===== src/rtl/mem_port_arbiter_pkg.sv =====
// Shared definitions for the cache/main-memory port arbiter: widths, state encodings,
// grant identifiers and the round-robin tie-break helper.
package mem_port_arbiter_pkg;

  localparam int ADDR_W  = 28;
  localparam int BLOCK_W = 128;
  localparam int TIMEOUT = 255;

  localparam logic [2:0] ST_IDLE    = 3'd0;
  localparam logic [2:0] ST_I_ISSUE = 3'd1;
  localparam logic [2:0] ST_I_WAIT  = 3'd2;
  localparam logic [2:0] ST_D_ISSUE = 3'd3;
  localparam logic [2:0] ST_D_WAIT  = 3'd4;
  localparam logic [2:0] ST_DONE    = 3'd5;

  typedef enum logic [2:0] {
    IDLE    = ST_IDLE,
    I_ISSUE = ST_I_ISSUE,
    I_WAIT  = ST_I_WAIT,
    D_ISSUE = ST_D_ISSUE,
    D_WAIT  = ST_D_WAIT,
    DONE    = ST_DONE
  } state_t;

  localparam logic GRANT_I = 1'b0;
  localparam logic GRANT_D = 1'b1;

  // On a tie the side that was not served last wins.
  function automatic logic pick_side(input logic i_req, input logic d_req, input logic last_grant);
    if (i_req && !d_req) return GRANT_I;
    if (d_req && !i_req) return GRANT_D;
    return (last_grant == GRANT_I) ? GRANT_D : GRANT_I;
  endfunction

endpackage


===== src/rtl/mem_port_arbiter_if.sv =====
// Bundle of icache, dcache and main-memory block-port signals seen by the arbiter.
interface mem_port_arbiter_if;
  import mem_port_arbiter_pkg::*;

  logic               i_read;
  logic [ADDR_W-1:0]  i_address;
  logic [BLOCK_W-1:0] i_readdata;
  logic               i_busywait;

  logic               d_read;
  logic               d_write;
  logic [ADDR_W-1:0]  d_address;
  logic [BLOCK_W-1:0] d_writedata;
  logic [BLOCK_W-1:0] d_readdata;
  logic               d_busywait;

  logic               mem_read;
  logic               mem_write;
  logic [ADDR_W-1:0]  mem_address;
  logic [BLOCK_W-1:0] mem_writedata;
  logic [BLOCK_W-1:0] mem_readdata;
  logic               mem_busywait;

  modport master (
    input  i_read, i_address, d_read, d_write, d_address, d_writedata,
           mem_readdata, mem_busywait,
    output i_readdata, i_busywait, d_readdata, d_busywait,
           mem_read, mem_write, mem_address, mem_writedata
  );

  modport slave (
    output i_read, i_address, d_read, d_write, d_address, d_writedata,
           mem_readdata, mem_busywait,
    input  i_readdata, i_busywait, d_readdata, d_busywait,
           mem_read, mem_write, mem_address, mem_writedata
  );

endinterface


===== src/rtl/mem_port_arbiter_watchdog.sv =====
// Counts busy cycles of a memory access and pulses expire on the last allowed one.
module mem_port_arbiter_watchdog #(
  parameter int TIMEOUT = 255
) (
  input  logic clock,
  input  logic reset,
  input  logic clear,
  input  logic tick,
  output logic expire
);

  localparam int CNT_W = $clog2(TIMEOUT + 1);
  localparam logic [CNT_W-1:0] LAST = CNT_W'(TIMEOUT - 1);

  logic [CNT_W-1:0] count;

  // Expiry lands on the TIMEOUT-th busy cycle, so the count never wraps.
  assign expire = tick && (count == LAST);

  always_ff @(posedge clock) begin
    if (!reset) begin
      count <= '0;
    end else if (clear) begin
      count <= '0;
    end else if (tick && !expire) begin
      count <= count + 1'b1;
    end
  end

endmodule


===== src/rtl/mem_port_arbiter.sv =====
// Round-robin arbiter sharing the main-memory block port between icache and dcache
// miss controllers, with a sticky watchdog flag for a memory that never answers.
module mem_port_arbiter
  import mem_port_arbiter_pkg::*;
(
  input  logic                clock,
  input  logic                reset,
  mem_port_arbiter_if.master  bus,
  output logic                err_timeout
);

  state_t state, next_state;
  logic   grant, last_grant, start_side;
  logic   start, finish_ok, finish_timeout;
  logic   i_req, d_req, in_issue, in_wait, expire;

  assign i_req      = bus.i_read;
  assign d_req      = bus.d_read | bus.d_write;
  assign in_issue   = (state == I_ISSUE) || (state == D_ISSUE);
  assign in_wait    = (state == I_WAIT) || (state == D_WAIT);
  assign start_side = pick_side(i_req, d_req, last_grant);

  assign bus.i_busywait = i_req & ~((state == DONE) && (grant == GRANT_I));
  assign bus.d_busywait = d_req & ~((state == DONE) && (grant == GRANT_D));

  mem_port_arbiter_watchdog #(.TIMEOUT(TIMEOUT)) watchdog (
    .clock  (clock),
    .reset  (reset),
    .clear  (in_issue),
    .tick   (in_wait && bus.mem_busywait),
    .expire (expire)
  );

  always_ff @(posedge clock) begin
    if (!reset) state <= IDLE;
    else        state <= next_state;
  end

  always_comb begin
    next_state     = state;
    start          = 1'b0;
    finish_ok      = 1'b0;
    finish_timeout = 1'b0;
    case (state)
      IDLE: begin
        if (i_req || d_req) begin
          start      = 1'b1;
          next_state = (start_side == GRANT_I) ? I_ISSUE : D_ISSUE;
        end
      end
      I_ISSUE: next_state = I_WAIT;
      D_ISSUE: next_state = D_WAIT;
      I_WAIT, D_WAIT: begin
        if (!bus.mem_busywait) begin
          finish_ok  = 1'b1;
          next_state = DONE;
        end else if (expire) begin
          finish_timeout = 1'b1;
          next_state     = DONE;
        end
      end
      DONE:    next_state = IDLE;
      default: next_state = IDLE;
    endcase
  end

  // Memory-side outputs are loaded from the requester at grant time and then held,
  // so a requester changing its inputs mid-access cannot disturb memory.
  always_ff @(posedge clock) begin
    if (!reset) begin
      grant             <= GRANT_I;
      last_grant        <= GRANT_D;
      bus.mem_read      <= 1'b0;
      bus.mem_write     <= 1'b0;
      bus.mem_address   <= '0;
      bus.mem_writedata <= '0;
      bus.i_readdata    <= '0;
      bus.d_readdata    <= '0;
      err_timeout       <= 1'b0;
    end else begin
      if (start) begin
        grant <= start_side;
        if (start_side == GRANT_I) begin
          bus.mem_read      <= 1'b1;
          bus.mem_write     <= 1'b0;
          bus.mem_address   <= bus.i_address;
          bus.mem_writedata <= '0;
        end else begin
          bus.mem_read      <= ~bus.d_write;
          bus.mem_write     <= bus.d_write;
          bus.mem_address   <= bus.d_address;
          bus.mem_writedata <= bus.d_writedata;
        end
      end
      if (in_issue) last_grant <= grant;
      if (finish_ok) begin
        bus.mem_read  <= 1'b0;
        bus.mem_write <= 1'b0;
        if (bus.mem_read) begin
          if (grant == GRANT_I) bus.i_readdata <= bus.mem_readdata;
          else                  bus.d_readdata <= bus.mem_readdata;
        end
      end
      if (finish_timeout) begin
        bus.mem_read      <= 1'b0;
        bus.mem_write     <= 1'b0;
        bus.mem_address   <= '0;
        bus.mem_writedata <= '0;
        err_timeout       <= 1'b1;
      end
    end
  end

endmodule

===== src/flat_wrapper.sv =====
// flat-port wrapper written by rule: the top's interface ports become plain ports
module mem_port_arbiter_flat import mem_port_arbiter_pkg::*;
  (clock, reset, err_timeout, bus_i_read, bus_i_address, bus_d_read, bus_d_write, bus_d_address, bus_d_writedata, bus_mem_readdata, bus_mem_busywait, bus_i_readdata, bus_i_busywait, bus_d_readdata, bus_d_busywait, bus_mem_read, bus_mem_write, bus_mem_address, bus_mem_writedata);
  mem_port_arbiter_if bus_i ();
  input  logic clock;
  input  logic reset;
  output logic err_timeout;
  input wire logic [$bits(bus_i.i_read)-1:0] bus_i_read;
  input wire logic [$bits(bus_i.i_address)-1:0] bus_i_address;
  input wire logic [$bits(bus_i.d_read)-1:0] bus_d_read;
  input wire logic [$bits(bus_i.d_write)-1:0] bus_d_write;
  input wire logic [$bits(bus_i.d_address)-1:0] bus_d_address;
  input wire logic [$bits(bus_i.d_writedata)-1:0] bus_d_writedata;
  input wire logic [$bits(bus_i.mem_readdata)-1:0] bus_mem_readdata;
  input wire logic [$bits(bus_i.mem_busywait)-1:0] bus_mem_busywait;
  output wire logic [$bits(bus_i.i_readdata)-1:0] bus_i_readdata;
  output wire logic [$bits(bus_i.i_busywait)-1:0] bus_i_busywait;
  output wire logic [$bits(bus_i.d_readdata)-1:0] bus_d_readdata;
  output wire logic [$bits(bus_i.d_busywait)-1:0] bus_d_busywait;
  output wire logic [$bits(bus_i.mem_read)-1:0] bus_mem_read;
  output wire logic [$bits(bus_i.mem_write)-1:0] bus_mem_write;
  output wire logic [$bits(bus_i.mem_address)-1:0] bus_mem_address;
  output wire logic [$bits(bus_i.mem_writedata)-1:0] bus_mem_writedata;
  assign bus_i.i_read = bus_i_read;
  assign bus_i.i_address = bus_i_address;
  assign bus_i.d_read = bus_d_read;
  assign bus_i.d_write = bus_d_write;
  assign bus_i.d_address = bus_d_address;
  assign bus_i.d_writedata = bus_d_writedata;
  assign bus_i.mem_readdata = bus_mem_readdata;
  assign bus_i.mem_busywait = bus_mem_busywait;
  assign bus_i_readdata = bus_i.i_readdata;
  assign bus_i_busywait = bus_i.i_busywait;
  assign bus_d_readdata = bus_i.d_readdata;
  assign bus_d_busywait = bus_i.d_busywait;
  assign bus_mem_read = bus_i.mem_read;
  assign bus_mem_write = bus_i.mem_write;
  assign bus_mem_address = bus_i.mem_address;
  assign bus_mem_writedata = bus_i.mem_writedata;
  mem_port_arbiter u_core (.clock(clock), .reset(reset), .bus(bus_i), .err_timeout(err_timeout));
endmodule

===== config.mk =====
export PLATFORM = ihp-sg13g2
export DESIGN_NAME = mem_port_arbiter_flat
export DESIGN_NICKNAME = d
export VERILOG_FILES = /design/src/rtl/mem_port_arbiter_pkg.sv /design/src/rtl/mem_port_arbiter_if.sv /design/src/rtl/mem_port_arbiter_watchdog.sv /design/src/rtl/mem_port_arbiter.sv /design/src/flat_wrapper.sv
export SDC_FILE = /design/constraint.sdc
export NUM_CORES = 1
export LEC_CHECK = 0
export BUFFER_PORTS_ARGS = -buffer_cell sg13g2_buf_2
export CORE_ASPECT_RATIO = 2
export CORE_UTILIZATION = 46
export CTS_CLUSTER_DIAMETER = 40
export DETAILED_ROUTE_END_ITERATION = 8
export PLACE_DENSITY = 0.79
export SLEW_MARGIN = 20
export SYNTH_ARGS = -nofsm -noshare
export SYNTH_HDL_FRONTEND = slang
export SYNTH_SLANG_ARGS = --single-unit

===== constraint.sdc =====
create_clock -name clock -period 1.2 [get_ports clock]
set_clock_uncertainty 0.1 [all_clocks]
set_input_delay 0.24 -clock clock [delete_from_list [all_inputs] [get_ports clock]]
set_output_delay 0.24 -clock clock [all_outputs]
set_load 0.01 [all_outputs]

# --- Yosys cells after proc, flatten, opt, wreduce, memory -nomap -nowiden ---
# Cells that the tools add are included.
op_classes:
  bitwise_logic: 8
  eq_ne: 8
  addsub: 1
  mux: 24
  n_reduce_logical: 21
ops:
  columns: ["op", "n"]
  rows:
  - ["128-bit 2-to-1 mux", 1]
  - ["28-bit 2-to-1 mux", 1]
  - ["1-bit 2-to-1 mux", 17]
  - ["3-bit one-hot mux with 4 select lines", 1]
  - ["3-bit 2-to-1 mux", 3]
  - ["8-bit by 1-bit adder with 8-bit output, second input constant", 1]
  - ["8-bit equality test, second input constant", 1]
  - ["1-bit logical AND", 7]
  - ["3-bit by 2-bit equality test with 1-bit output, second input constant", 2]
  - ["3-bit equality test, second input constant", 2]
  - ["3-bit AND reduction", 2]
  - ["2-bit OR reduction", 3]
  - ["1-bit inverter", 5]
  - ["3-bit by 1-bit equality test with 1-bit output, second input constant", 1]
  - ["1-bit logical NOT", 3]
  - ["3-bit logical NOT", 1]
  - ["1-bit logical OR", 3]
  - ["3-bit != test, second input constant", 1]
  - ["3-bit OR reduction", 1]
  - ["1-bit AND", 2]
  - ["2-bit 2-to-1 mux", 1]
  - ["2-bit by 1-bit != test with 1-bit output, second input constant", 1]
  - ["2-bit AND reduction", 1]
  - ["1-bit OR", 1]
totals:
  output_inout_bits: 417
  inputBits: 318
  ff_bits: 428

# --- Depth between registers and ports, before layout ---
# Gate-level depths: netlist of run 1.
depth:
  depth_word: 10
  depth_mapped: 9

# --- Cells and area by module ---
# From an unflattened synthesis of run 1, not the netlist that was laid out.
hier_totals:
  cells_unflattened: 2254
  area_unflattened_um2: 37485.5
by_module_without_submodules:
  columns: ["mod", "n_inst", "cells_per_inst", "area_per_inst_um2"]
  rows:
  - ["mem_port_arbiter", 1, 2212, 36761.5]
  - ["mem_port_arbiter_watchdog", 1, 42, 723.9]

# --- Least setup slack after synthesis of run 1 ---
# Ideal clock, no wire load.
synth_path:
  kind: "reg-to-reg"
  start: "register u_core.watchdog.count[2]"
  end: "register u_core.bus.mem_writedata[10] (netlist name)"
  synth_period_minus_slack_ns: 1.290
  t_arrival_ns: 1.071
  required_ns: 0.981
  slack_ns: -0.090
  n_path_buf: 4
  path_stages_with_launch: 9
  cell_sequence: "dfrbpq_1 -> nand4_1 -> or4_1 -> buf_4 -> o21ai_1 -> buf_4 -> buf_16 -> buf_16 -> nor2_2"
synth_between:
  elab_chain_cells: 6
synth_rtl:
  columns: ["element", "line_no", "rtl"]
  rows:
  - ["start, declared", "mem_port_arbiter_watchdog.sv:15", "logic [CNT_W-1:0] count;"]
  - ["start signal, assigned", "mem_port_arbiter_watchdog.sv:26", "count <= count + 1'b1;"]
  - ["8-bit equality test", "mem_port_arbiter_watchdog.sv:18", "assign expire = tick && (count == LAST);"]
  - ["1-bit logical AND", "mem_port_arbiter_watchdog.sv:18", null]
  - ["1-bit 2-to-1 mux", "mem_port_arbiter.sv:57", "end else if (expire) begin"]
  - ["1-bit 2-to-1 mux", "mem_port_arbiter.sv:54", "if (!bus.mem_busywait) begin"]
  - ["1-bit 2-to-1 mux", "mem_port_arbiter.sv:44", "case (state)"]
  - ["2-bit OR reduction (no source line)", null, null]
# No other way between the ends.
# A chain may end at the register's enable or synchronous reset.

# --- Worst setup path in the final report of run 1 ---
layout_path:
  start: "register u_core.bus.mem_read (netlist name)"
  end: "register u_core.bus.i_readdata[33] (netlist name)"
layout_between:
  elab_chain_cells: 1
layout_rtl:
  columns: ["element"]
  rows:
  - ["3-bit AND reduction (no source line)"]
# No other way between the ends.

==> results of run 1 <==
per-layer routing:
| metal | global-route usage (%) | routed length [um] |
|---|---|---|
| Metal5 | 0.206 | 858 |
| Metal4 | 3.09 | 23200 |
| Metal3 | 25.1 | 63500 |
| Metal2 | 44.9 | 72000 |
kinds of logic (layout without fill, tap and decap cells):
| kind of cell | count (synthesis) | after routing |
|---|---|---|
| AOI/OAI and AO/OA | 458 | 458 |
| xor gates and xnor gates | 7 | 7 |
| buffers and inverters | 191 | 1505 |
| DFF | 428 | 428 |
| other | 1 | 428 |
| and+or+nand+nor | 725 | 725 |
cell usage in the layout (no fill, tap or decap), types with 3 or more instances in the layout:
master,count
buf_16,210
nor2_2,113
buf_8,107
nand3_1,3
nor4_1,4
o21ai_1,35
buf_4,8
nor2b_1,4
a21oi_2,185
tiehi,428
inv_2,8
and2_1,4
buf_2,777
a21oi_1,79
nand2_1,75
nand2_2,191
dfrbpq_1,423
buf_1,104
dlygate4sd3_1,249
a221oi_1,28
inv_1,37
nor2_1,24
nor4_2,3
dfrbpq_2,5
a22oi_1,129
nand3b_1,31
inv_4,5
nor3_1,5
xnor2_1,5
nand2b_2,33
nand2b_1,225
path summary, 6_finish.rpt:
check,startpoint,end,slack [ns],depth (start not counted)
worst min register to register,u_core.bus.mem_address[14],u_core.bus.mem_address[14],0.20,2
worst max register to register,u_core.bus.mem_read,u_core.bus.i_readdata[33],-0.25,10
worst max-delay path,u_core.bus.mem_read,u_core.bus.i_readdata[33],-0.25,10
worst min-delay path,bus_d_writedata[105],u_core.bus.mem_writedata[105],0.06,3
repair_timing:
| action | in CTS | in global routing |
|---|---|---|
| hold buffers | 239 | 10 |
| setup endpoints to repair | 416 | 422 |
| setup buffers | 37 | 40 |
| resized for setup | 411 | 358 |
| hold endpoints to repair | 359 | 10 |
| pin swaps | 157 | 139 |
final cells by class:
class | instances | share of cell area, %
Clock buffer | 83 | 6.13
Clock inverter | 17 | 0.219
Inverter | 33 | 0.292
Multi-Input combinational cell | 1190 | 21.1
Sequential cell | 428 | 34.2
Tie cell | 428 | 5.06
Timing Repair Buffer | 1372 | 33.0
flip-flops by register name (all words and copies together), names as in the netlist:
| name | count |
|---|---|
| u_core.bus.i_readdata | 128 |
| u_core.watchdog.count | 8 |
| u_core.err_timeout | 1 |
| u_core.bus.d_readdata | 128 |
| u_core.grant | 1 |
| u_core.bus.mem_writedata | 128 |
| u_core.bus.mem_address | 28 |
| u_core.last_grant | 1 |
| u_core.bus.mem_write | 1 |
| u_core.bus.mem_read | 1 |
| u_core.state | 3 |
power groups by stage:
stage	logic, mW	registers, mW	clock network [mW]
after global routing	7.23	21.0	15.9
final	6.97	21.0	15.5
after global placement	4.68	21.0	0
after CTS	5.89	20.9	14.9
after detailed placement	4.80	21.0	0
after floorplan	2.29	21.1	0
metrics by stage:
stage | total power, mW | hold WS, ns | worst slack [ns]
2_1_floorplan | 23.4 | 0.180 | -0.0420
3_3_place_gp | 25.7 | 0.186 | -0.168
3_5_place_dp | 25.8 | 0.190 | -0.408
4_1_cts | 41.6 | 0.000559 | -0.193
5_1_grt | 44.2 | -0.0136 | -0.315
6_report | 43.5 | 0.0579 | -0.246
worst max-delay path, delay by kind of cell (launching register included):
| family | cells | cell delay (ns) |
|---|---|---|
| compound gates | 1 | 0.11 |
| buf+inv | 6 | 0.60 |
| flops | 1 | 0.18 |
| simple gates | 3 | 0.34 |
==> flow_metrics.py, run 1 <==
metrics = {
    "floorplan": {
        "num_rows": 102,
        "ioPinCount": 735,
        "fp.dieArea_um2": 97600,
        "start_util_pct": 46.6,
        "die_w_um": 230,
        "nWellTaps": 0,
        "die_h_um": 425,
        "coreArea_um2": 75000,
    },
    "synthesis": {
        "synth-simple-area-share_pct": 18.2,
        "avgSynthCellArea_um2": 19.3,
        "muxShareOfSynthArea_pct": 0,
        "synthTopCellsByArea": "dfrbpq_1, a21oi_1, nand2b_1",
        "synth_top_area_cell": "dfrbpq_1",
        "synth_compound_area_share_pct": 13.0,
        "ys_seq_area_share_pct": 60.0,
        "yosysTopAreaCellShare_pct": 60.0,
        "synthCells": 1810,
        "synth_seq_cells": 428,
        "synth_ff_type": "dfrbpq_1",
        "ys_types": 31,
        "yosysWarnings": 1,
        "synth-xor-area-share_pct": 0.291,
        "synthMostInstantiatedCell": "dfrbpq_1",
        "netlist_top_cells_count": "dfrbpq_1, nand2_1, a21oi_1",
        "syn-cell-area_um2": 34900,
        "synth_comb_area_leader": "simple AND/OR/NAND/NOR gates",
    },
    "sta": {
        "final.period_utilization_pct": 121,
        "setup_viol": 417,
        "finalHoldViolations": 0,
        "grt_setup_unrepaired": "true",
        "finalCriticalPeriod_ns": 1.45,
        "drv_fanout": 1,
        "fin_ws_ns": -0.246,
        "fin_setup_tns_ns": -60.68,
        "drv_slew": 0,
        "max_freq_mhz": 692,
        "slew_headroom_pct": 89.1,
        "tightest_slew_ns": 0.273,
    },
    "place": {
        "dp_cells": 3138,
        "port_buffers": 734,
        "dp_hpwl_mm": 81.6,
        "placed_area_um2": 46600,
        "place.gp.congestion": 0.711,
    },
    "clock_tree": {
        "clk_latency_ns": 0.31,
        "cts_tree": "built",
        "htreeDepth": 4,
        "cts_buffers": 77,
        "clock_sinks": 428,
        "clkTransAtPathRegs_ns": 0.03,
        "cts_root_buf": "buf_16",
        "ctsLongestPathBuffers": 3,
    },
    "power": {
        "p_comb_share_pct": 16.0,
        "ir_worst_vdd_mv": 19.1,
        "p_sw_mw": 9.39,
        "p_int_mw": 34.1,
        "p_leak_nw": 1690,
        "seqPwrFrac_pct": 48.2,
        "clkPwrFrac_pct": 35.7,
        "p_sw_share_pct": 21.6,
        "p_per_area_nw_per_um2": 708,
    },
    "worst_hold_path": {
        "hold_path_class": "in2reg",
    },
    "run_status": {
        "run_status": "complete, but fails checks",
        "failed_checks": "max-fanout violations, negative setup slack",
    },
    "detailed_routing": {
        "dr.pass1.iters": 9,
        "ant_nets": 0,
        "drc": 0,
        "wl_per_cell_um": 44.9,
        "drt_wl_total_mm": 160,
        "routed_via_density": 6.62,
        "vias": 23499,
        "drtIter0Drc": 2867,
    },
    "setup_path": {
        "crit_type": "reg2reg",
        "cp_max_fo": 8,
        "cp.arrival_ns": 1.54,
        "worstPathCellList": "buf_2, nand2b_1, nor4_2, buf_8, buf_16, buf_16, buf_1, buf_8, nand2_1, a21oi_1",
        "crit_slowest_cell": "nor4_2",
        "worst_path_largest_cell_delay_ns": 0.19,
        "worst_setup_path_end_kind": "register",
        "required_ns": 1.29,
        "start_kind": "register",
    },
    "final_layout": {
        "fin_util_pct": 81.9,
        "post_layout_nonfiller_instances": 3551,
        "drive_gt1_share_pct": 46.4,
        "finalInstanceArea_um2": 61400,
        "multi_input_area_um2": 13000,
        "seqCellArea_um2": 21000,
        "n_antenna_cell": 0,
        "nets": 3848,
        "syn_to_final_growth_pct": 75.8,
        "nFillCells": 2002,
    },
    "grt": {
        "grt_pass1_vias": 21588,
        "antenna_found_initial": 0,
        "grt_first_pass_wirelength_mm": 191,
        "grt_max_degree": 17,
        "grt_util_all_layers_pct": 17.8,
        "overflow": 0,
    },
    "run": {
        "cap_viol_max_count": 0,
    },
}
No activity file was read; power rests on OpenSTA's default activity.
==> inputs of run 2 (changes only) <==
ABC_AREA = 1   (was not set)
CORE_UTILIZATION = 48   (was 46)
==> flow_metrics.py, run 2 <==
metrics = {
    "run_status": {
        "run_status": "complete, but fails checks",
        "failed_checks": "max-fanout violations, negative setup slack",
    },
    "detailed_routing": {
        "wl_per_cell_um": 34.6,
        "dr.pass1.iters": 5,
        "ant_nets": 0,
        "drtIter0Drc": 2332,
        "vias": 24080,
        "routed_via_density": 5.93,
        "drc": 0,
        "drt_wl_total_mm": 140,
    },
    "synthesis": {
        "netlist_top_cells_count": "dfrbpq_1, nor2_1, nor2_2",
        "synth_ff_type": "dfrbpq_1",
        "synth_seq_cells": 428,
        "synthTopCellsByArea": "dfrbpq_1, nor2_2, nand4_1",
        "ys_types": 27,
        "syn-cell-area_um2": 41400,
        "synthCells": 2439,
        "yosysTopAreaCellShare_pct": 50.7,
        "yosysWarnings": 1,
        "ys_seq_area_share_pct": 50.7,
        "synth_top_area_cell": "dfrbpq_1",
        "synthMostInstantiatedCell": "dfrbpq_1",
        "avgSynthCellArea_um2": 17.0,
    },
    "setup_path": {
        "required_ns": 1.30,
        "crit_type": "reg2reg",
        "path_delay_family": "simple AND/OR/NAND/NOR gates",
        "crit_slowest_cell": "dfrbpq_2",
        "cp.arrival_ns": 1.53,
        "worst_setup_path_end_kind": "register",
        "worstPathCellList": "nand2_2, nand2_2, nor3_2, buf_8, buf_16, buf_16, buf_16, buf_16, buf_16, nand4_1, nand2_1, nor2_2",
        "worst_path_largest_cell_delay_ns": 0.19,
        "start_kind": "register",
        "cp_common_cell": "buf_16",
        "path_buf_inv": 6,
        "cp_max_fo": 8,
    },
    "place": {
        "dp_hpwl_mm": 97.2,
        "place.gp.congestion": 0.706,
        "placed_area_um2": 53800,
        "port_buffers": 734,
    },
    "sta": {
        "tightest_slew_ns": 0.197,
        "timing.hold.ws_ns": 0.0560,
        "setup_viol": 411,
        "drv_fanout": 1,
        "drv_slew": 0,
        "slew_headroom_pct": 92.1,
        "fin_ws_ns": -0.227,
        "final.period_utilization_pct": 119,
        "grt_setup_unrepaired": "true",
        "max_freq_mhz": 701,
        "finalHoldViolations": 0,
        "finalCriticalPeriod_ns": 1.43,
    },
    "run": {
        "cap_viol_max_count": 0,
    },
    "clock_tree": {
        "cts_tree": "built",
        "clk_latency_ns": 0.32,
        "ctsLongestPathBuffers": 3,
        "cts_buffers": 79,
        "clock_sinks": 428,
        "cts_root_buf": "buf_16",
        "htreeDepth": 4,
        "clkTransAtPathRegs_ns": 0.03,
    },
    "grt": {
        "overflow": 0,
        "grt_max_degree": 17,
        "grt_first_pass_wirelength_mm": 180,
        "grt_util_all_layers_pct": 14.8,
        "grt_pass1_vias": 22107,
        "antenna_found_initial": 0,
    },
    "final_layout": {
        "n_antenna_cell": 0,
        "finalInstanceArea_um2": 63400,
        "nets": 4348,
        "final_common_cell": "buf_2",
        "final_cell_mix": "buf_2, nor2_2, tiehi, dfrbpq_1, nand2_1",
        "drive_gt1_share_pct": 49.7,
        "reg.largest.list": "u_core.bus.d_readdata: 128 flops, u_core.bus.i_readdata: 128 flops, u_core.bus.mem_writedata: 128 flops",
        "syn_to_final_growth_pct": 53.4,
        "nFillCells": 3097,
    },
    "power": {
        "ir_worst_vdd_mv": 24.1,
        "p_leak_nw": 2110,
        "p_per_area_nw_per_um2": 896,
        "finalPower_mw": 56.8,
    },
    "floorplan": {
        "die_w_um": 243,
        "coreArea_um2": 85200,
        "nWellTaps": 0,
        "die_h_um": 450,
        "num_rows": 109,
        "fp.dieArea_um2": 109000,
        "ioPinCount": 735,
        "start_util_pct": 48.5,
    },
    "worst_hold_path": {
        "hold_path_class": "in2reg",
    },
}
run 2: cell types whose count changed in the layout (fill, tap and decap cells not counted), moves of 175 or more:
cell	change
nand2b_1	-195
nand2_1	+232
nand4_1	+255
dlygate4sd3_1	-227
nor2_2	+465
nand2_2	-175
run 2: path summary, 6_finish.rpt:
check                                 endpoint  slack (ns)  depth (start not counted)                       from
setup / recovery     u_core.bus.i_readdata[88]       -0.23                         12            u_core.state[1]
hold / removal    u_core.bus.mem_writedata[71]        0.06                          4        bus_d_writedata[71]
setup reg to reg     u_core.bus.i_readdata[88]       -0.23                         12            u_core.state[1]
hold reg to reg      u_core.bus.i_readdata[35]        0.19                          2  u_core.bus.i_readdata[35]
run 2: worst min-delay path, cell delays in order:
cell and delay [ns]:
buf_2 0.06, nor2b_2 0.08, a21oi_2 0.04, nor2_2 0.03
run 2: metrics by stage:
| stage | instances | setup slack (ns) | TNS (ns) | utilization [%] |
|---|---|---|---|---|
| final | 4058 | -0.227 | -47.05 | 74.4 |
| after global routing | 4058 | -0.301 | -83.67 | 74.4 |
| after CTS | 4028 | -0.173 | -45.34 | 71.3 |
| after detailed placement | 3867 | -0.553 | -92.42 | 63.2 |
| after global placement | 3852 | -0.270 | -67.29 | 63.0 |
| after floorplan | 2866 | -0.0287 | -5.76 | - |
run 2: kinds of logic (layout without fill, tap and decap cells):
| logic type | after synthesis | in the layout | share of synthesized area [%] |
|---|---|---|---|
| other cells | 1 | 428 | 0.0175 |
| buf+inv | 363 | 1555 | 10.8 |
| xor+xnor | 3 | 3 | 0.105 |
| compound gates | 173 | 173 | 5.11 |
| flops | 428 | 428 | 50.7 |
| simple gates | 1471 | 1471 | 33.2 |
run 2: what timing repair did:
item	in CTS	in global routing
pin swaps	69	112
endpoints found under the setup margin	416	429
hold buffers	12	10
setup buffers	41	40
hold endpoints to repair	12	10
resized for setup	261	275
run 2: report_power, final:
group          internal (mW)  switching, mW
combinational           9.17           9.18
clock                   10.7           5.10
sequential              21.8          0.894
run 2: per-layer routing:
metal   global-route usage (%)  up-vias  routed length [um]
Metal2                    36.3    11427               68700
Metal3                    22.9     1571               58700
Metal1                       -    11047                   -
Metal5                       0        -                 423
Metal4                    1.26       35               12700
run 2: layout make-up:
type	instances	area (um^2)	area share, %
Clock buffer	89	3970	6.26
Clock inverter	20	131	0.206
Inverter	149	835	1.32
Multi-Input combinational cell	1647	17100	26.9
Sequential cell	428	21000	33.1
Tie cell	428	3110	4.90
Timing Repair Buffer	1297	17400	27.4
==> inputs of run 3 (changes only) <==
CORE_UTILIZATION = 49   (was 48)
CTS_BUF_LIST = sg13g2_buf_4 sg13g2_buf_8   (was not set)
PLACE_DENSITY = 0.81   (was 0.79)
SLEW_MARGIN = not set   (was 20)
==> flow_metrics.py, run 3 (synthesized netlist as in run 2, its figures left out) <==
metrics = {
    "place": {
        "place.gp.congestion": 0.692,
        "port_buffers": 734,
        "dp_cells": 3852,
        "placed_area_um2": 54000,
        "dp_hpwl_mm": 97.9,
    },
    "clock_tree": {
        "htreeDepth": 4,
        "cts_root_buf": "buf_8",
        "clk_latency_ns": 0.36,
        "clock_sinks": 428,
        "ctsLongestPathBuffers": 3,
        "clkTransAtPathRegs_ns": 0.03,
        "cts_buffers": 81,
        "cts_tree": "built",
    },
    "final_layout": {
        "nets": 4492,
        "final_cell_mix": "buf_2, nor2_2, tiehi, dfrbpq_1, nand2_1",
        "syn_to_final_growth_pct": 57.6,
        "drive_gt1_share_pct": 50.2,
        "nFillCells": 2682,
        "finalInstanceArea_um2": 65200,
        "seqCellArea_um2": 21000,
        "post_layout_nonfiller_instances": 4200,
        "final_common_cell": "buf_2",
        "n_antenna_cell": 0,
        "multi_input_area_um2": 17300,
        "reg.largest.list": "u_core.bus.d_readdata: 128 flops, u_core.bus.i_readdata: 128 flops, u_core.bus.mem_writedata: 128 flops",
        "fin_util_pct": 77.9,
    },
    "detailed_routing": {
        "dr.pass1.iters": 5,
        "vias": 26143,
        "wl_per_cell_um": 38.3,
        "drtIter0Drc": 3054,
        "routed_via_density": 6.22,
        "drt_wl_total_mm": 161,
        "drc": 0,
        "ant_nets": 0,
    },
    "setup_path": {
        "start_kind": "register",
        "reg2reg_slack_ns": -0.51,
        "crit_start": "u_core.state[2]",
        "worst_r2r_endpoint": "u_core.state[2]",
        "worst_setup_path_end_kind": "register",
        "cp_max_fo": 3,
        "cp.arrival_ns": 1.81,
        "reg2reg_from": "u_core.state[2]",
        "r2r_cells": 16,
        "required_ns": 1.30,
        "crit_type": "reg2reg",
    },
    "sta": {
        "fin_ws_ns": -0.510,
        "finalCriticalPeriod_ns": 1.71,
        "tightest_slew_ns": 0.401,
        "setup_viol": 429,
        "final.period_utilization_pct": 142,
        "max_freq_mhz": 585,
        "slew_headroom_pct": 84.0,
        "drv_fanout": 1,
        "drv_slew": 0,
        "grt_setup_unrepaired": "true",
        "finalHoldViolations": 0,
    },
    "floorplan": {
        "die_h_um": 446,
        "fp.dieArea_um2": 107000,
        "coreArea_um2": 83700,
        "num_rows": 108,
        "nWellTaps": 0,
        "die_w_um": 240,
        "start_util_pct": 49.4,
        "ioPinCount": 735,
    },
    "run": {
        "cap_viol_max_count": 0,
    },
    "power": {
        "ir_worst_vdd_mv": 23.2,
        "p_comb_share_pct": 40.9,
        "clkPwrFrac_pct": 17.6,
        "finalPower_mw": 55.2,
        "p_per_area_nw_per_um2": 846,
        "p_sw_share_pct": 29.3,
        "p_int_mw": 39.0,
        "seqPwrFrac_pct": 41.5,
        "p_sw_mw": 16.1,
        "p_leak_nw": 1970,
    },
    "grt": {
        "antenna_found_initial": 0,
        "grt_first_pass_wirelength_mm": 196,
        "grt_util_all_layers_pct": 16.5,
        "grt_pass1_vias": 23546,
        "grt_max_degree": 17,
        "overflow": 0,
    },
    "worst_hold_path": {
        "min_to": "u_core.bus.mem_writedata[54]",
        "hold_path_startpoint": "bus_d_writedata[54]",
        "min_path_cells": 4,
        "hold_path_class": "in2reg",
    },
    "run_status": {
        "run_status": "complete, but fails checks",
        "failed_checks": "max-fanout violations, negative setup slack",
    },
}
## run 3: cell types whose count changed in the layout (fill, tap and decap cells not counted), sizes merged
cell,delta
dlygate4sd3,+104
buf,+33
inv,+5
## run 3: per-stage QoR
step | hold slack (ns) | TNS (ns) | setup slack, ns
after global placement | 0.187 | -77.83 | -0.263
after detailed placement | 0.189 | -145.74 | -0.646
final | 0.0563 | -127.58 | -0.510
after CTS | 0.000154 | -69.17 | -0.247
after floorplan | 0.180 | -5.76 | -0.0287
after global routing | 0.00187 | -160.68 | -0.546
## run 3: how the worst max path moves through the flow
| stage | end | slack, ns | depth (start not counted) |
|---|---|---|---|
| finish | u_core.state[2] | -0.51 | 16 |
| global route | u_core.state[2] | -0.55 | 16 |
| CTS | u_core.bus.d_readdata[1] | -0.25 | 12 |
| detailed placement | u_core.bus.d_readdata[112] | -0.65 | 10 |
| global placement | u_core.bus.d_readdata[43] | -0.26 | 10 |
| floorplan | u_core.bus.d_readdata[104] | -0.03 | 11 |
## run 3: layout make-up
type	instances	share of cell area (%)
flip-flops and latches	428	32.2
tie cells	428	4.77
clock inverters	25	0.340
clock buffers	84	3.04
multi-input cells	1647	26.6
inverters	149	1.31
repair buffers	1439	31.8
## run 3: worst max-delay path, cell delays in order (launching register included)
cell      delay [ns]
dfrbpq_2        0.20
nand2_2         0.05
buf_1           0.07
buf_1           0.06
buf_1           0.06
buf_1           0.07
buf_1           0.09
buf_1           0.09
buf_1           0.08
buf_1           0.07
buf_1           0.06
buf_1           0.06
buf_1           0.08
nand3_1         0.10
nand3_1         0.07
nand2_1         0.09
nor2_1          0.14
## run 3: layer usage
metal	wire (um)	part of all wire (%)	vias up	track usage, %
Metal5	393	0.24	-	0.0616
Metal3	66400	41	2227	24.6
Metal2	74400	46	12512	41.3
Metal1	-	-	11366	-
Metal4	19600	12	38	1.87
## run 3: timing repair
action / CTS / global route
pin swaps: 145 / 192
setup buffers: 66 / 61
resized for setup: 334 / 340
hold buffers: 112 / 14
setup endpoints to repair: 427 / 429
endpoints found under the hold margin: 112 / 14
## run 3: power by group through the flow
stage               sequential [mW]  clock (mW)  combinational, mW
finish                         22.9        9.70               22.6
CTS                            22.6        9.35               16.7
detailed placement             22.8           0               13.7
global placement               22.7           0               13.3
floorplan                      22.9           0               7.63
global route                   23.0        10.2               23.4
